===== src/rtl/qed_dup_issue_if.sv =====
// Handshake and bus bundle between fetch, the QED issue stage and the core.
// CW must equal $clog2(DEPTH+1) of the attached qed_dup_issue.
interface qed_dup_issue_if #(
  parameter int CW = 5
);
  logic          qed_ena;
  logic          exec_dup;
  logic [31:0]   ifu_qed_instruction;
  logic          ifu_vld;
  logic          ifu_rdy;
  logic          is_lw;
  logic          is_sw;
  logic          is_aluimm;
  logic          is_alureg;
  logic          core_rdy;
  logic [31:0]   qed_instruction;
  logic          qed_vld;
  logic          qed_dup_phase;
  logic [CW-1:0] dup_count;
  logic          qed_check;

  modport slave (
    input  qed_ena, exec_dup, ifu_qed_instruction, ifu_vld,
           is_lw, is_sw, is_aluimm, is_alureg, core_rdy,
    output ifu_rdy, qed_instruction, qed_vld, qed_dup_phase, dup_count, qed_check
  );

  modport master (
    output qed_ena, exec_dup, ifu_qed_instruction, ifu_vld,
           is_lw, is_sw, is_aluimm, is_alureg, core_rdy,
    input  ifu_rdy, qed_instruction, qed_vld, qed_dup_phase, dup_count, qed_check
  );
endinterface


===== src/rtl/qed_dup_issue.sv =====
// QED issue stage: issues originals, queues remapped duplicates, replays them, pulses qed_check.
// Optional macro QED_AUTO_DUP_EN: a full duplicate FIFO forces the switch to the DUP phase.
module qed_dup_issue #(
  parameter int          DEPTH      = 16,
  parameter logic [11:0] MEM_OFFSET = 12'h400
) (
  input logic           clk,
  input logic           rst_n,
  qed_dup_issue_if.slave bus
);
  localparam int          AW  = $clog2(DEPTH);
  localparam int          CW  = $clog2(DEPTH + 1);
  localparam logic [31:0] NOP = 32'h0000_0013;

  typedef enum logic [1:0] {S_ORIG, S_DUP, S_CHECK} state_t;

  state_t        state, state_next;
  logic [31:0]   mem [DEPTH];
  logic [AW-1:0] wr_ptr, rd_ptr;
  logic [CW-1:0] count;
  logic [31:0]   out_instr;
  logic          out_vld;

  logic          legal, full, out_free, rdy_int, xfer_in;
  logic          push, pop, out_load, out_clear;
  logic [31:0]   dup_word, load_word;

  // Duplicates use the upper register half; x0 must stay x0 to keep its zero semantics.
  function automatic logic [4:0] remap_reg(input logic [4:0] r);
    return (r == 5'd0) ? 5'd0 : {1'b1, r[3:0]};
  endfunction

  function automatic logic [31:0] make_dup(input logic [31:0] i, input logic lw,
                                           input logic sw, input logic alureg);
    logic [31:0] d;
    logic [11:0] imm;
    d        = i;
    imm      = '0;
    d[19:15] = remap_reg(i[19:15]);
    if (sw) begin
      imm                 = {i[31:25], i[11:7]} + MEM_OFFSET;
      {d[31:25], d[11:7]} = imm;
      d[24:20]            = remap_reg(i[24:20]);
    end else begin
      d[11:7] = remap_reg(i[11:7]);
      if (lw)     d[31:20] = i[31:20] + MEM_OFFSET;
      if (alureg) d[24:20] = remap_reg(i[24:20]);
    end
    return d;
  endfunction

  assign legal     = bus.is_lw | bus.is_sw | bus.is_aluimm | bus.is_alureg;
  assign full      = (count == CW'(DEPTH));
  assign out_free  = !out_vld || bus.core_rdy;
  assign rdy_int   = (state == S_ORIG) && out_free && !full;
  assign xfer_in   = bus.qed_ena && bus.ifu_vld && rdy_int;
  assign dup_word  = make_dup(bus.ifu_qed_instruction, bus.is_lw, bus.is_sw, bus.is_alureg);
  assign load_word = pop ? mem[rd_ptr] : (legal ? bus.ifu_qed_instruction : NOP);

  always_ff @(posedge clk or negedge rst_n) begin
    if (!rst_n)            state <= S_ORIG;
    else if (!bus.qed_ena) state <= S_ORIG;
    else                   state <= state_next;
  end

  always_comb begin
    // NOTE: every output of this block gets a default first so no path can infer a latch.
    state_next = state;
    push       = 1'b0;
    pop        = 1'b0;
    out_load   = 1'b0;
    out_clear  = 1'b0;
    unique case (state)
      S_ORIG: begin
        if (xfer_in) begin
          out_load = 1'b1;
          push     = legal;
        end else if (out_free) begin
          out_clear = 1'b1;
        end
        if (bus.exec_dup && count != '0) state_next = S_DUP;
`ifdef QED_AUTO_DUP_EN
        if (full) state_next = S_DUP;
`else
`endif
      end
      S_DUP: begin
        // The previous entry leaves on the same edge the next one is popped into the output.
        if (out_free) begin
          if (count != '0) begin
            pop      = 1'b1;
            out_load = 1'b1;
          end else begin
            out_clear  = 1'b1;
            state_next = S_CHECK;
          end
        end
      end
      S_CHECK: state_next = S_ORIG;
      default: state_next = S_ORIG;
    endcase
  end

  always_ff @(posedge clk or negedge rst_n) begin
    if (!rst_n) begin
      wr_ptr    <= '0;
      rd_ptr    <= '0;
      count     <= '0;
      out_vld   <= 1'b0;
      out_instr <= NOP;
    end else if (!bus.qed_ena) begin
      wr_ptr    <= '0;
      rd_ptr    <= '0;
      count     <= '0;
      out_vld   <= 1'b0;
      out_instr <= NOP;
    end else begin
      if (push) begin
        wr_ptr <= wr_ptr + AW'(1);
        count  <= count + CW'(1);
      end
      if (pop) begin
        rd_ptr <= rd_ptr + AW'(1);
        count  <= count - CW'(1);
      end
      if (out_load) begin
        out_vld   <= 1'b1;
        out_instr <= load_word;
      end else if (out_clear) begin
        out_vld <= 1'b0;
      end
    end
  end

  // NOTE: the storage array is not reset; only pointers and count define what is valid.
  always_ff @(posedge clk) begin
    if (push) mem[wr_ptr] <= dup_word;
  end

  assign bus.ifu_rdy         = bus.qed_ena ? rdy_int   : bus.core_rdy;
  assign bus.qed_instruction = bus.qed_ena ? out_instr : bus.ifu_qed_instruction;
  assign bus.qed_vld         = bus.qed_ena ? out_vld   : bus.ifu_vld;
  assign bus.qed_dup_phase   = bus.qed_ena && (state == S_DUP);
  assign bus.qed_check       = bus.qed_ena && (state == S_CHECK);
  assign bus.dup_count       = count;
endmodule


===== src/flat_wrapper.sv =====
// flat-port wrapper written by rule: the top's interface ports become plain ports
module qed_dup_issue_flat 
#(
  parameter int          DEPTH      = 16,
  parameter logic [11:0] MEM_OFFSET = 12'h400
)
  (clk, rst_n, bus_qed_ena, bus_exec_dup, bus_ifu_qed_instruction, bus_ifu_vld, bus_is_lw, bus_is_sw, bus_is_aluimm, bus_is_alureg, bus_core_rdy, bus_ifu_rdy, bus_qed_instruction, bus_qed_vld, bus_qed_dup_phase, bus_dup_count, bus_qed_check);
  qed_dup_issue_if #(.CW(5)) bus_i ();
  input logic clk;
  input logic rst_n;
  input wire logic [$bits(bus_i.qed_ena)-1:0] bus_qed_ena;
  input wire logic [$bits(bus_i.exec_dup)-1:0] bus_exec_dup;
  input wire logic [$bits(bus_i.ifu_qed_instruction)-1:0] bus_ifu_qed_instruction;
  input wire logic [$bits(bus_i.ifu_vld)-1:0] bus_ifu_vld;
  input wire logic [$bits(bus_i.is_lw)-1:0] bus_is_lw;
  input wire logic [$bits(bus_i.is_sw)-1:0] bus_is_sw;
  input wire logic [$bits(bus_i.is_aluimm)-1:0] bus_is_aluimm;
  input wire logic [$bits(bus_i.is_alureg)-1:0] bus_is_alureg;
  input wire logic [$bits(bus_i.core_rdy)-1:0] bus_core_rdy;
  output wire logic [$bits(bus_i.ifu_rdy)-1:0] bus_ifu_rdy;
  output wire logic [$bits(bus_i.qed_instruction)-1:0] bus_qed_instruction;
  output wire logic [$bits(bus_i.qed_vld)-1:0] bus_qed_vld;
  output wire logic [$bits(bus_i.qed_dup_phase)-1:0] bus_qed_dup_phase;
  output wire logic [$bits(bus_i.dup_count)-1:0] bus_dup_count;
  output wire logic [$bits(bus_i.qed_check)-1:0] bus_qed_check;
  assign bus_i.qed_ena = bus_qed_ena;
  assign bus_i.exec_dup = bus_exec_dup;
  assign bus_i.ifu_qed_instruction = bus_ifu_qed_instruction;
  assign bus_i.ifu_vld = bus_ifu_vld;
  assign bus_i.is_lw = bus_is_lw;
  assign bus_i.is_sw = bus_is_sw;
  assign bus_i.is_aluimm = bus_is_aluimm;
  assign bus_i.is_alureg = bus_is_alureg;
  assign bus_i.core_rdy = bus_core_rdy;
  assign bus_ifu_rdy = bus_i.ifu_rdy;
  assign bus_qed_instruction = bus_i.qed_instruction;
  assign bus_qed_vld = bus_i.qed_vld;
  assign bus_qed_dup_phase = bus_i.qed_dup_phase;
  assign bus_dup_count = bus_i.dup_count;
  assign bus_qed_check = bus_i.qed_check;
  qed_dup_issue #(.DEPTH(DEPTH), .MEM_OFFSET(MEM_OFFSET)) u_core (.clk(clk), .rst_n(rst_n), .bus(bus_i));
endmodule

===== config.mk =====
export PLATFORM = asap7
export DESIGN_NAME = qed_dup_issue_flat
export DESIGN_NICKNAME = d
export VERILOG_FILES = /design/src/rtl/qed_dup_issue_if.sv /design/src/rtl/qed_dup_issue.sv /design/src/flat_wrapper.sv
export SDC_FILE = /design/constraint.sdc
export NUM_CORES = 1
export LEC_CHECK = 0
export BUFFER_PORTS_ARGS = -buffer_cell BUFx2_ASAP7_75t_R
export CELL_PAD_IN_SITES_DETAIL_PLACEMENT = 1
export CELL_PAD_IN_SITES_GLOBAL_PLACEMENT = 2
export CORE_MARGIN = 1.5
export CORE_UTILIZATION = 40
export CORNER = BC
export CTS_CLUSTER_DIAMETER = 10
export DETAILED_ROUTE_END_ITERATION = 7
export GPL_ROUTABILITY_DRIVEN = 0
export GPL_TIMING_DRIVEN = 0
export PLACE_DENSITY = 0.8
export SETUP_SLACK_MARGIN = 50.0
export SYNTH_ARGS = -nofsm -noshare
export SYNTH_HDL_FRONTEND = slang
export SYNTH_SLANG_ARGS = --single-unit

===== constraint.sdc =====
# times in ps, capacitances in fF
create_clock -name clk -period 286 [get_ports clk]
set_clock_uncertainty 15 [all_clocks]
set_input_delay 57.2 -clock clk [delete_from_list [all_inputs] [get_ports clk]]
set_output_delay 57.2 -clock clk [all_outputs]
set_load 10 [all_outputs]

* Yosys cells after proc, flatten, opt, wreduce, memory -nomap -nowiden
Memories as Yosys holds them, arrays and structs flattened.
Index checks and enable logic that the tools add are counted.
** Cells by class
- Add/subtract/negate cells :: 6
- Multiply operators :: 0
- Divide/modulo/power cells :: 0
- $lt $le $gt $ge :: 0
- Equality and inequality tests :: 11
- Shift operators :: 0
- Muxes and demuxes :: 43
- Bitwise logic cells :: 3
- Reductions and logical operators :: 16
** Operator list (number)
- 2-to-1 mux 32 bit :: 5
- 2-to-1 mux 5 bit :: 8
- adder 12 x 11 -> 12 bit (second input constant) :: 2
- 2-to-1 mux 12 bit :: 2
- 2-to-1 mux 1 bit :: 17
- 2-to-1 mux 4 bit :: 4
- logical NOT 5 bit :: 3
- adder 4 x 1 -> 4 bit (second input constant) :: 2
- 2-to-1 mux 2 bit :: 4
- logical AND 1 bit :: 7
- != test 2 x 1 -> 1 bit (second input constant) :: 3
- != test 3 x 1 -> 1 bit (second input constant) :: 2
- != test 3 bit (second input constant) :: 2
- adder 5 x 1 -> 5 bit (second input constant) :: 1
- == test 5 bit (second input constant) :: 1
- nonzero test 5 bit :: 1
- subtractor 5 x 1 -> 5 bit (second input constant) :: 1
- one-hot mux 1 bit (2 select lines) :: 2
- one-hot mux 2 bit (2 select lines) :: 1
- != test 3 x 2 -> 1 bit (second input constant) :: 1
- bitwise OR 1 bit :: 3
- AND reduction 3 bit :: 1
- == test 2 x 1 -> 1 bit (second input constant) :: 1
- == test 2 bit (second input constant) :: 1
- 3 further kinds :: 4
** Word-level totals
- Register bits after elaboration :: 48
- Bits in latches :: 0
- RAM bits :: 512
- Bits in read-only memories :: 0
- Output and inout port bits :: 41
- Memories kept :: 1
** Memories
- u_core.mem :: depth 16, bits a word 32, rd ports 1, clocked after Yosys merged registers in 0, wr ports 1, RTL line qed_dup_issue.sv:18 : logic [31:0] mem [DEPTH];

* Depth between registers and ports, before layout
Gate-level depths: netlist of the first run.
- Depth after elaboration :: 10
- Gate-level depth with buffers :: 9
- Depth with buffers taken out :: 5

* Worst setup path after synthesis of the first run
No wires, ideal clock.
- Kind :: reg-to-reg
- Start :: reg u_core.count[4], in the netlist u_core.bus.dup_count[4]
- End :: mem u_core.mem[15][27]
- Setup time :: 15.1 ps
- Data arrival time :: 220.8 ps
- Setup slack :: 35.1 ps
- Cell stages (with the launch flop) :: 8
- Period minus slack after synthesis :: 250.9 ps
- Cells stage by stage :: DFFASRHQNx1 > INVx2 > AND2x4 > OR5x1 > BUFx3 > NOR2x1 > BUFx3 > OA21x2
** Between the ends
- Longest elaborated chain between the ends :: 8
** Ends and longest elaborated chain
- start: declaration :: RTL line qed_dup_issue.sv:20 : logic [CW-1:0] count;
- start signal: assignment :: RTL line qed_dup_issue.sv:120 : count <= count + CW'(1);
- start signal: assignment :: RTL line qed_dup_issue.sv:124 : count <= count - CW'(1);
- == test 5 bit :: RTL line qed_dup_issue.sv:53 : assign full = (count == CW'(DEPTH));
- logical NOT 1 bit :: RTL line qed_dup_issue.sv:55 : assign rdy_int = (state == S_ORIG) && out_free && !full;
- logical AND 1 bit :: RTL line qed_dup_issue.sv:55
- logical AND 1 bit :: RTL line qed_dup_issue.sv:56 : assign xfer_in = bus.qed_ena && bus.ifu_vld && rdy_int;
- 2-to-1 mux 1 bit :: RTL line qed_dup_issue.sv:75 : if (xfer_in) begin
- 2-to-1 mux 1 bit :: RTL line qed_dup_issue.sv:73 : unique case (state)
- 2-to-1 mux 1 bit :: RTL line qed_dup_issue.sv:137 : if (push) mem[wr_ptr] <= dup_word;
- 2-to-1 mux 1 bit (not written as such) :: RTL line qed_dup_issue.sv:137
- end: declaration :: RTL line qed_dup_issue.sv:18
Every way passes these cells.

* Worst setup path in the final report of the first run
- Start :: reg u_core.count[2], in the netlist u_core.bus.dup_count[2]
- End :: out bus_ifu_rdy
** Between the ends
- Longest elaborated chain between the ends :: 4
** Ends and longest elaborated chain
- == test 5 bit :: RTL line qed_dup_issue.sv:53
- logical NOT 1 bit :: RTL line qed_dup_issue.sv:55
- logical AND 1 bit :: RTL line qed_dup_issue.sv:55
- 2-to-1 mux 1 bit :: RTL line qed_dup_issue.sv:140 : assign bus.ifu_rdy = bus.qed_ena ? rdy_int : bus.core_rdy;
- end: declaration :: RTL line flat_wrapper.sv:20 : output wire logic [$bits(bus_i.ifu_rdy)-1:0] bus_ifu_rdy;
Every way passes these cells.

==> results.yml, run 1 <==
critical_path:
  cp_max_fo: 2
  critical_path.max_stage_delay_ps: 48
  path_common_cell: "BUFx6f"
  cp_cell_sequence: "BUFx6f -> AND4x2 -> NAND2x2 -> AO32x1 -> BUFx6f"
  r2r_cells: 13
  worst_ep_required_time_ps: 214
  critPathKind: "reg2out"
  regToRegSetupSlack_ps: -0.6
  cp-endpoint: "bus_ifu_rdy"
  path_buf_inv: 2
  slowest_stage: "DFFASRHQNx1"
  crit_family: "flip-flops"
  cp_num_cells: 5
  crit-reg2reg-launch: "u_core.bus.dup_count[2]$_DFFE_PN0P_"
  worst-endpoint-arrival_ps: 218
  endpoint_kind: "output port"
  startpoint: "u_core.bus.dup_count[2]$_DFFE_PN0P_"
  crit_path_start_kind: "flop"
  worstReg2RegEnd: "u_core.mem[7][12]$_DFFE_PP_"
floorplan:
  core_um2: 1003
  die_h_um: 34.77
  die-area_um2: 1209
  die_w_um: 34.77
  start_util_pct: 40.26
  ios: 83
  rows: 117
place:
  dpl_cell_area_um2: 420.9
  dp_hpwl_mm: 11.78
  port-buffer-count: 55
  post-place-ws_ps: -19.89
  dp_cells: 3559
layout:
  design_area_um2: 486.7
  syn_to_final_growth_pct: 20.51
  antenna_cells: 0
  fin_nets: 3588
  drive_gt1_share_pct: 34.57
  post-route-util_pct: 48.52
  final_cells: 3865
clock_network:
  clk_pin_slew_ps: 17
  cts_tree: "built"
  cts_root_buf: "BUFx8"
  clock_path_buffers: 3
  clock_latency_ps: 77
  cts_htree_levels: 2
  numCtsBuffers: 36
  cts_sinks: 560
synthesis:
  synth_ff_type: "DFFHQNx1"
  synthArstFlopShare_pct: 8.571
  ys_types: 47
  yosysTopAreaCell: "DFFHQNx1"
  synth_top_area_share_pct: 36.97
  synth_area_um2: 403.8
  synth_area_leaders: "DFFHQNx1, NAND2x1, AO21x1"
  synth-seq-cells: 560
  syn_area_per_cell_um2: 0.1276
  postSynthCellCount: 3164
  yosys-top-cells-count: "DFFHQNx1, NAND2x1, AO21x1"
  yosysMostFrequentCell: "DFFHQNx1"
  yosysWarnings: 1
  seq_area_frac_synth_pct: 41.48
power_and_ir_drop:
  power_leakage_nw: 386.1
  ir_worst_vdd_mv: 8.400
  p_per_area_nw_per_um2: 16240
sta:
  fmax_mhz: 3450
  finalWorstSetupSlack_ps: -3.868
  maxSlewViolCount: 0
  tightest_slew_ps: 243.7
  fin_crit_ps: 289.9
  setup_viol: 5
  fin_crit_sh_pct: 101.4
  fin_setup_tns_ps: -5.088
  hold_viol: 0
  max_slew_margin_pct: 23.84
  rsz0062_at_grt: "yes"
grt:
  globalRouteTotalUtil_pct: 15.84
  grt_pass1_wl_mm: 22.21
  grt_max_degree: 49
  overflow: 0
  grt_pass1_vias: 29700
drt:
  vias_per_cell: 9.326
  dr.pass1.iters: 6
  drt_iter0_markers: 793
  via_count: 36040
  ant_nets: 0
  drc: 0
  wire_per_inst_um: 4.589
  wirelength_mm: 17.74
status:
  violations: "negative setup slack"
  status: "finished, violations left"
hold_path:
  hold_path_class: "in2reg"
run:
  drv_cap: 0
==> flip-flops by register name (all words and copies together) (netlist names) <==
name	flops
u_core.out_vld	1
u_core.state	2
u_core.bus.dup_count	5
u_core.wr_ptr	4
u_core.mem	512
u_core.rd_ptr	4
u_core.out_instr	32
==> cell usage in the layout, fill, tap and decap left out, types with 9 or more instances in the layout <==
master	netlist	routed
AND2x2	30	28
DFFHQNx1	512	512
OA211x2	247	247
AO21x1	376	376
NAND2x1	385	339
AND3x1	277	277
INVx1	263	258
BUFx12f	0	107
AO33x2	29	29
TIEHIx1	1	48
BUFx6f	17	140
BUFx16f	0	32
DFFASRHQNx1	48	48
BUFx3	50	122
AOI21x1	237	237
OAI21x1	43	43
OA21x2	130	130
NAND2x2	3	49
BUFx2	261	251
OR3x1	156	155
NOR2x1	15	9
BUFx4f	11	21
==> worst register-to-register path: cells and delay by family (launching register included) <==
family | cells | stage delay, ps
AO/OA/AOI/OAI | 1 | 12
buffers and inverters | 8 | 126
flip-flops | 1 | 48
AND/OR/NAND/NOR | 4 | 75
==> worst min path at each step <==
stage | startpoint | endpoint | slack (ps) | cells past startpoint
floorplan | rst_n | u_core.out_instr[0]$_DFFE_PN1P_ | 16 | 0
global placement | u_core.mem[15][0]$_DFFE_PP_ | u_core.mem[15][0]$_DFFE_PP_ | 19 | 1
detailed placement | u_core.mem[15][4]$_DFFE_PP_ | u_core.mem[15][4]$_DFFE_PP_ | 19 | 1
CTS | bus_ifu_qed_instruction[23] | u_core.mem[11][23]$_DFFE_PP_ | 0.05 | 3
global route | bus_ifu_qed_instruction[13] | u_core.mem[9][13]$_DFFE_PP_ | 1 | 3
finish | bus_ifu_qed_instruction[9] | u_core.mem[15][9]$_DFFE_PP_ | 3 | 3
==> per-layer routing <==
layer | track usage (%) | routed length, µm | vias up
M6 | 0 | 3 | 2
M4 | 5.175 | 2482 | 449
M7 | 0 | 0 | -
M1 | - | - | 11580
M3 | 32.81 | 8490 | 3356
M5 | 4.070 | 803 | 8
M2 | 34.98 | 5958 | 20650
==> logic make-up (layout without fill, tap and decap cells) <==
kind of cell           after synthesis  in the layout  share of synthesized area, %
AO/OA/AOI/OAI                     1084           1084                         28.51
AND/OR/NAND/NOR                    905            906                         20.02
buffers and inverters              607            967                         9.697
flip-flops                         560            560                         41.48
XOR/XNOR                             7              7                        0.2780
other                                1             48                       0.01083
==> stage by stage <==
stage | power (mW) | hold WS (ps)
after floorplan | 4.818 | 16.41
after global placement | 5.081 | 19.20
after detailed placement | 5.102 | 19.43
after CTS | 7.715 | 0.05158
after global routing | 7.999 | 1.082
final | 7.902 | 3.247
==> repair_timing <==
action | CTS | global route
setup endpoints to repair | 584 | 587
cloned | 13 | 48
setup buffers | 48 | 85
hold endpoints to repair | 87 | 3
pin swaps | 64 | 125
resized for setup | 322 | 337
hold buffers | 47 | 1
==> power breakdown <==
part | internal (mW) | switching, mW
Combinational | 0.879 | 0.925
Sequential | 3.33 | 0.197
Clock | 1.33 | 1.24
Total | 5.54 | 2.37
==> area by class of cell <==
cell class	instances	area, µm²
flip-flops and latches	560	167.5
well taps	293	8.544
clock buffers	48	13.08
plain buffers	343	41.68
repair buffers	296	38.17
multi-input cells	1997	201.2
clock inverters	16	2.668
tie cells	48	2.100
fillers	6316	516.4
inverters	264	11.75
Note: power is estimated with default switching activity, not from simulation.
==> run 2, diff against run 1 <==
- CORE_UTILIZATION: 40 -> 42
- PLACE_DENSITY: 0.8 -> 0.83
- SLEW_MARGIN: default -> 15
==> run 2 against run 1 <==
Critical endpoint unchanged. The run still ends with negative setup slack unresolved. Power is 0.96% higher. Largest power group unchanged. Clock power is 4% higher. First-iteration DRC count is 7.2% higher.
==> results.yml, run 2 (synthesized netlist as in run 1, its figures left out) <==
status:
  status: "finished, violations left"
  violations: "negative setup slack"
critical_path:
  worst_ep_required_time_ps: 214
  crit_path_start_kind: "flop"
  worst-endpoint-arrival_ps: 220
  cp_max_fo: 2
  crit-reg2reg-launch: "u_core.bus.dup_count[2]$_DFFE_PN0P_"
  worstReg2RegEnd: "u_core.out_instr[18]$_DFFE_PN0P_"
  endpoint_kind: "output port"
  path_common_cell: "BUFx6f"
  cp_cell_sequence: "BUFx6f -> AND4x2 -> NAND2x2 -> AO32x1 -> BUFx6f"
  critical_path.max_stage_delay_ps: 47
  regToRegSetupSlack_ps: -0.08
  slowest_stage: "DFFASRHQNx1"
  critPathKind: "reg2out"
  r2r_cells: 12
sta:
  max_slew_margin_pct: 28.70
  finalWorstSetupSlack_ps: -6.099
  maxSlewViolCount: 0
  tightest_slew_ps: 228.2
  hold_viol: 0
  setup_viol: 2
  fin_crit_sh_pct: 102.1
  fmax_mhz: 3424
  rsz0062_at_grt: "yes"
  fin_crit_ps: 292.1
clock_network:
  clock_latency_ps: 75
  cts_root_buf: "BUFx8"
  numCtsBuffers: 35
  cts_htree_levels: 2
  clk_pin_slew_ps: 14
  cts_sinks: 560
  cts_tree: "built"
  clock_path_buffers: 3
hold_path:
  hold_path_class: "in2async"
floorplan:
  die-area_um2: 1157
  start_util_pct: 42.33
  rows: 114
  die_h_um: 34.01
  ios: 83
  die_w_um: 34.01
  core_um2: 954.1
layout:
  drive_gt1_share_pct: 34.36
  fin_nets: 3547
  antenna_cells: 0
  final_cells: 3816
  largest_register: "u_core.mem"
  fillers: 6193
  layout_common_cells: "DFFHQNx1, AO21x1, NAND2x1, AND3x1, INVx1"
  syn_to_final_growth_pct: 19.34
  final_common_cell: "DFFHQNx1"
  largest_reg_flops: 512
power_and_ir_drop:
  ir_worst_vdd_mv: 6.516
  power_leakage_nw: 379.7
  p_per_area_nw_per_um2: 16550
place:
  port-buffer-count: 55
  post-place-ws_ps: -18.34
  dp_hpwl_mm: 11.63
  dp_cells: 3552
grt:
  globalRouteTotalUtil_pct: 16.48
  grt_pass1_vias: 29670
  overflow: 0
  grt_pass1_wl_mm: 21.95
  grt_max_degree: 49
drt:
  dr.pass1.iters: 4
  vias_per_cell: 9.329
  via_count: 35600
  wirelength_mm: 17.31
  drt_iter0_markers: 850
  drc: 0
  ant_nets: 0
  wire_per_inst_um: 4.536
run:
  drv_cap: 0
==> run 2: cell count changes in the layout (fill, tap and decap cells not counted), moves of 3 or more <==
cell,before,now
BUFx3,122,119
NAND2x2,49,69
NAND2x1,339,319
BUFx4f,21,18
BUFx2,251,236
BUFx24,2,5
BUFx12f,107,88
==> run 2: report_power, final <==
part	leakage [nW]	internal (mW)	total [mW]	switching [mW]
Clock	15.5	1.46	2.68	1.22
Sequential	78.7	3.33	3.53	0.200
Combinational	286	0.860	1.77	0.914
==> run 2: per-layer routing <==
metal	share of wire, %	GRT usage [%]	routed length (µm)	vias up
M5	4.3	4.002	752	20
M2	33	36.21	5728	20300
M7	0.12	0	21	-
M3	48	34.17	8229	3374
M1	-	-	-	11490
M4	15	5.783	2562	407
M6	0.092	0	16	4
==> run 2: worst max-delay path, delay by kind of cell (launching register included) <==
kind | cells | cell delay [ps]
AOI/OAI and AO/OA | 1 | 25
DFF | 1 | 47
buffers and inverters | 2 | 33
and+or+nand+nor | 2 | 38
==> run 2: area by class of cell <==
type	count	area [µm²]	area share, %
well taps	286	8.340	1.731
plain buffers	343	40.94	8.495
tie cells	48	2.100	0.4357
flip-flops and latches	560	167.5	34.76
clock inverters	11	2.304	0.4780
inverters	264	11.78	2.444
repair buffers	256	32.29	6.701
clock buffers	51	14.45	2.998
multi-input cells	1997	202.2	41.96
==> run 2: what timing repair did <==
| action | in CTS | in global routing |
|---|---|---|
| endpoints found under the hold margin | 63 | 1 |
| setup buffers | 54 | 63 |
| gates cloned | 10 | 35 |
| resized for setup | 372 | 238 |
| hold buffers | 37 | 3 |
| endpoints found under the setup margin | 585 | 589 |
| pin swaps | 47 | 74 |
==> run 2: worst max-delay path by stage <==
stage | startpoint | end | slack (ps) | cells past startpoint
2_1_floorplan | u_core.bus.dup_count[4]$_DFFE_PN0P_ | u_core.out_instr[0]$_DFFE_PN1P_ | 42 | 8
3_3_place_gp | bus_core_rdy | u_core.out_instr[10]$_DFFE_PN0P_ | -19 | 8
3_5_place_dp | bus_core_rdy | u_core.out_instr[10]$_DFFE_PN0P_ | -18 | 8
4_1_cts | u_core.bus.dup_count[2]$_DFFE_PN0P_ | bus_ifu_rdy | -8 | 5
5_1_grt | u_core.bus.dup_count[2]$_DFFE_PN0P_ | bus_ifu_rdy | -12 | 5
6_report | u_core.bus.dup_count[2]$_DFFE_PN0P_ | bus_ifu_rdy | -6 | 5
==> run 2: per-stage QoR <==
| step | instance area (µm²) | setup TNS [ps] | power [mW] | utilization, % | hold slack, ps |
|---|---|---|---|---|---|
| 3_3_place_gp | 420.7 | -400.6 | 5.076 | 44.10 | 19.26 |
| 5_1_grt | 481.9 | -27.75 | 8.074 | 50.51 | 1.133 |
| 2_1_floorplan | 408.4 | 0 | 4.818 | - | 16.41 |
| 4_1_cts | 460.3 | -8.303 | 7.821 | 48.25 | 0.1336 |
| 6_report | 481.9 | -6.176 | 7.977 | 50.51 | 3.205 |
| 3_5_place_dp | 420.7 | -427.3 | 5.097 | 44.10 | 19.73 |
==> run 3, diff against run 2 <==
- SETUP_SLACK_MARGIN: 50.0 -> default
- SKIP_CTS_REPAIR_TIMING: default -> 1
==> run 3 against run 2 <==
The run still ends with negative setup slack unresolved. Critical path type unchanged. Highest routed layer unchanged. Sequential share of layout area rose by 3.1 points. Clock power rose by 3%. Critical path depth did not move. Hold slack got worse by 2.2 ps. Register-to-register slack got worse by 5 ps. Final area fell by 8.3%. Clock-buffer cell count fell by 5. Critical endpoint unchanged.
==> results.yml, run 3 (synthesized netlist as in run 1, its figures left out) <==
status:
  status: "finished, violations left"
  violations: "negative setup slack"
floorplan:
  start_util_pct: 42.33
  core_um2: 954.1
  die-area_um2: 1157
  die_w_um: 34.01
  ios: 83
  die_h_um: 34.01
  rows: 114
hold_path:
  hold_path_class: "in2reg"
sta:
  rsz0062_at_grt: "yes"
  fmax_mhz: 3258
  fin_crit_sh_pct: 107.3
  setup_viol: 12
  hold_viol: 0
  tightest_slew_ps: 238.7
  fin_crit_ps: 306.9
  max_slew_margin_pct: 25.40
  finalWorstSetupSlack_ps: -20.94
  maxSlewViolCount: 0
grt:
  globalRouteTotalUtil_pct: 15.88
  overflow: 0
  grt_max_degree: 49
  grt_pass1_vias: 29130
  grt_pass1_wl_mm: 21.27
clock_network:
  numCtsBuffers: 31
  clock_path_buffers: 3
  clk_pin_slew_ps: 18
  clock_latency_ps: 85
  cts_htree_levels: 1
  cts_sinks: 560
  cts_tree: "built"
  cts_root_buf: "BUFx8"
layout:
  final_common_cell: "DFFHQNx1"
  drive_gt1_share_pct: 29.77
  largest_register: "u_core.mem"
  post-route-util_pct: 46.34
  fin_nets: 3416
  largest_reg_flops: 512
  syn_to_final_growth_pct: 9.470
  antenna_cells: 0
  layout_common_cells: "DFFHQNx1, NAND2x1, AO21x1, BUFx2, AND3x1"
drt:
  ant_nets: 0
  via_count: 34430
  wire_per_inst_um: 4.355
  drt_iter0_markers: 854
  wirelength_mm: 16.05
  dr.pass1.iters: 4
  drc: 0
  vias_per_cell: 9.343
critical_path:
  cp_cell_sequence: "BUFx6f -> AND4x2 -> NAND2x2 -> AO32x1 -> BUFx6f"
  worst-endpoint-arrival_ps: 235
  critPathKind: "reg2out"
  endpoint_kind: "output port"
  critical_path.max_stage_delay_ps: 47
  crit_family: "flip-flops"
  path_buf_inv: 2
  cp_max_fo: 4
  worst_ep_required_time_ps: 214
  crit_path_start_kind: "flop"
  path_common_cell: "BUFx6f"
  slowest_stage: "DFFASRHQNx1"
power_and_ir_drop:
  power_leakage_nw: 315.4
  p_per_area_nw_per_um2: 17710
  ir_worst_vdd_mv: 7.243
place:
  port-buffer-count: 55
  dp_hpwl_mm: 11.59
  post-place-ws_ps: -24.48
run:
  drv_cap: 0
[run 3: cell count changes in the layout (fill, tap and decap cells not counted), moves of 5 or more]
cell and delta:
NAND2x2 -60, BUFx24 +5, NAND2x1 +60, INVx1 +6, BUFx2 +119, BUFx6f -114, BUFx12f -87, BUFx3 -46
[run 3: final timing paths]
| kind | endpoint | startpoint | depth (start not counted) | slack [ps] |
|---|---|---|---|---|
| worst max register to register | u_core.out_instr[17]$_DFFE_PN0P_ | u_core.bus.dup_count[3]$_DFFE_PN0P_ | 9 | -5 |
| worst max-delay path | bus_ifu_rdy | u_core.bus.dup_count[2]$_DFFE_PN0P_ | 5 | -21 |
| max in group asynchronous | u_core.out_instr[1]$_DFFE_PN1P_ | rst_n | 2 | 171 |
| worst min register to register | u_core.mem[15][4]$_DFFE_PP_ | u_core.mem[15][4]$_DFFE_PP_ | 1 | 20 |
| min in group asynchronous | u_core.bus.dup_count[2]$_DFFE_PN0P_ | rst_n | 2 | 3 |
| worst min-delay path | u_core.mem[9][12]$_DFFE_PP_ | bus_ifu_qed_instruction[12] | 4 | 1 |
[run 3: final cells by class]
type,count,area (µm²)
repair buffers,130,10.13
inverters,264,11.59
clock buffers,46,14.89
fillers,6118,512.0
tie cells,48,2.100
clock inverters,12,1.400
multi-input cells,1996,197.9
flip-flops and latches,560,167.5
well taps,286,8.340
plain buffers,343,28.27
[run 3: worst register-to-register path, stage delays in order (launching register included)]
cell,delay (ps)
DFFASRHQNx1,54
BUFx3,20
AND5x2,21
OR4x1,26
BUFx6f,16
OA211x2,28
BUFx6f,17
BUFx12f,18
NAND2x2,39
OA21x2,17
[run 3: report_power, final]
| group | internal (mW) | switching (mW) | total [mW] |
|---|---|---|---|
| clock network | 1.55 | 1.20 | 2.75 |
| registers | 3.32 | 0.194 | 3.51 |
| logic | 0.714 | 0.849 | 1.56 |
| total | 5.59 | 2.24 | 7.83 |
[run 3: layer usage]
| metal | wire, µm | vias up | track usage [%] |
|---|---|---|---|
| M1 | - | 11230 | - |
| M2 | 5491 | 19660 | 35.59 |
| M3 | 7623 | 3159 | 32.32 |
| M4 | 2245 | 359 | 5.294 |
| M5 | 671 | 23 | 4.210 |
| M6 | 14 | 4 | 0 |
| M7 | 1 | - | 0 |
[run 3: per-stage QoR]
step	std cells	cell area, µm²	hold WS (ps)	TNS (ps)	total power [mW]
2_1_floorplan	3211	405.9	16.41	0	4.809
4_1_cts	3610	434.5	-24.50	-390.3	7.726
3_5_place_dp	3552	418.2	19.60	-2527	5.089
5_1_grt	3685	442.1	0.1328	-60.13	7.933
3_3_place_gp	3552	418.2	19.25	-2070	5.067
6_report	3685	442.1	1.020	-38.41	7.827
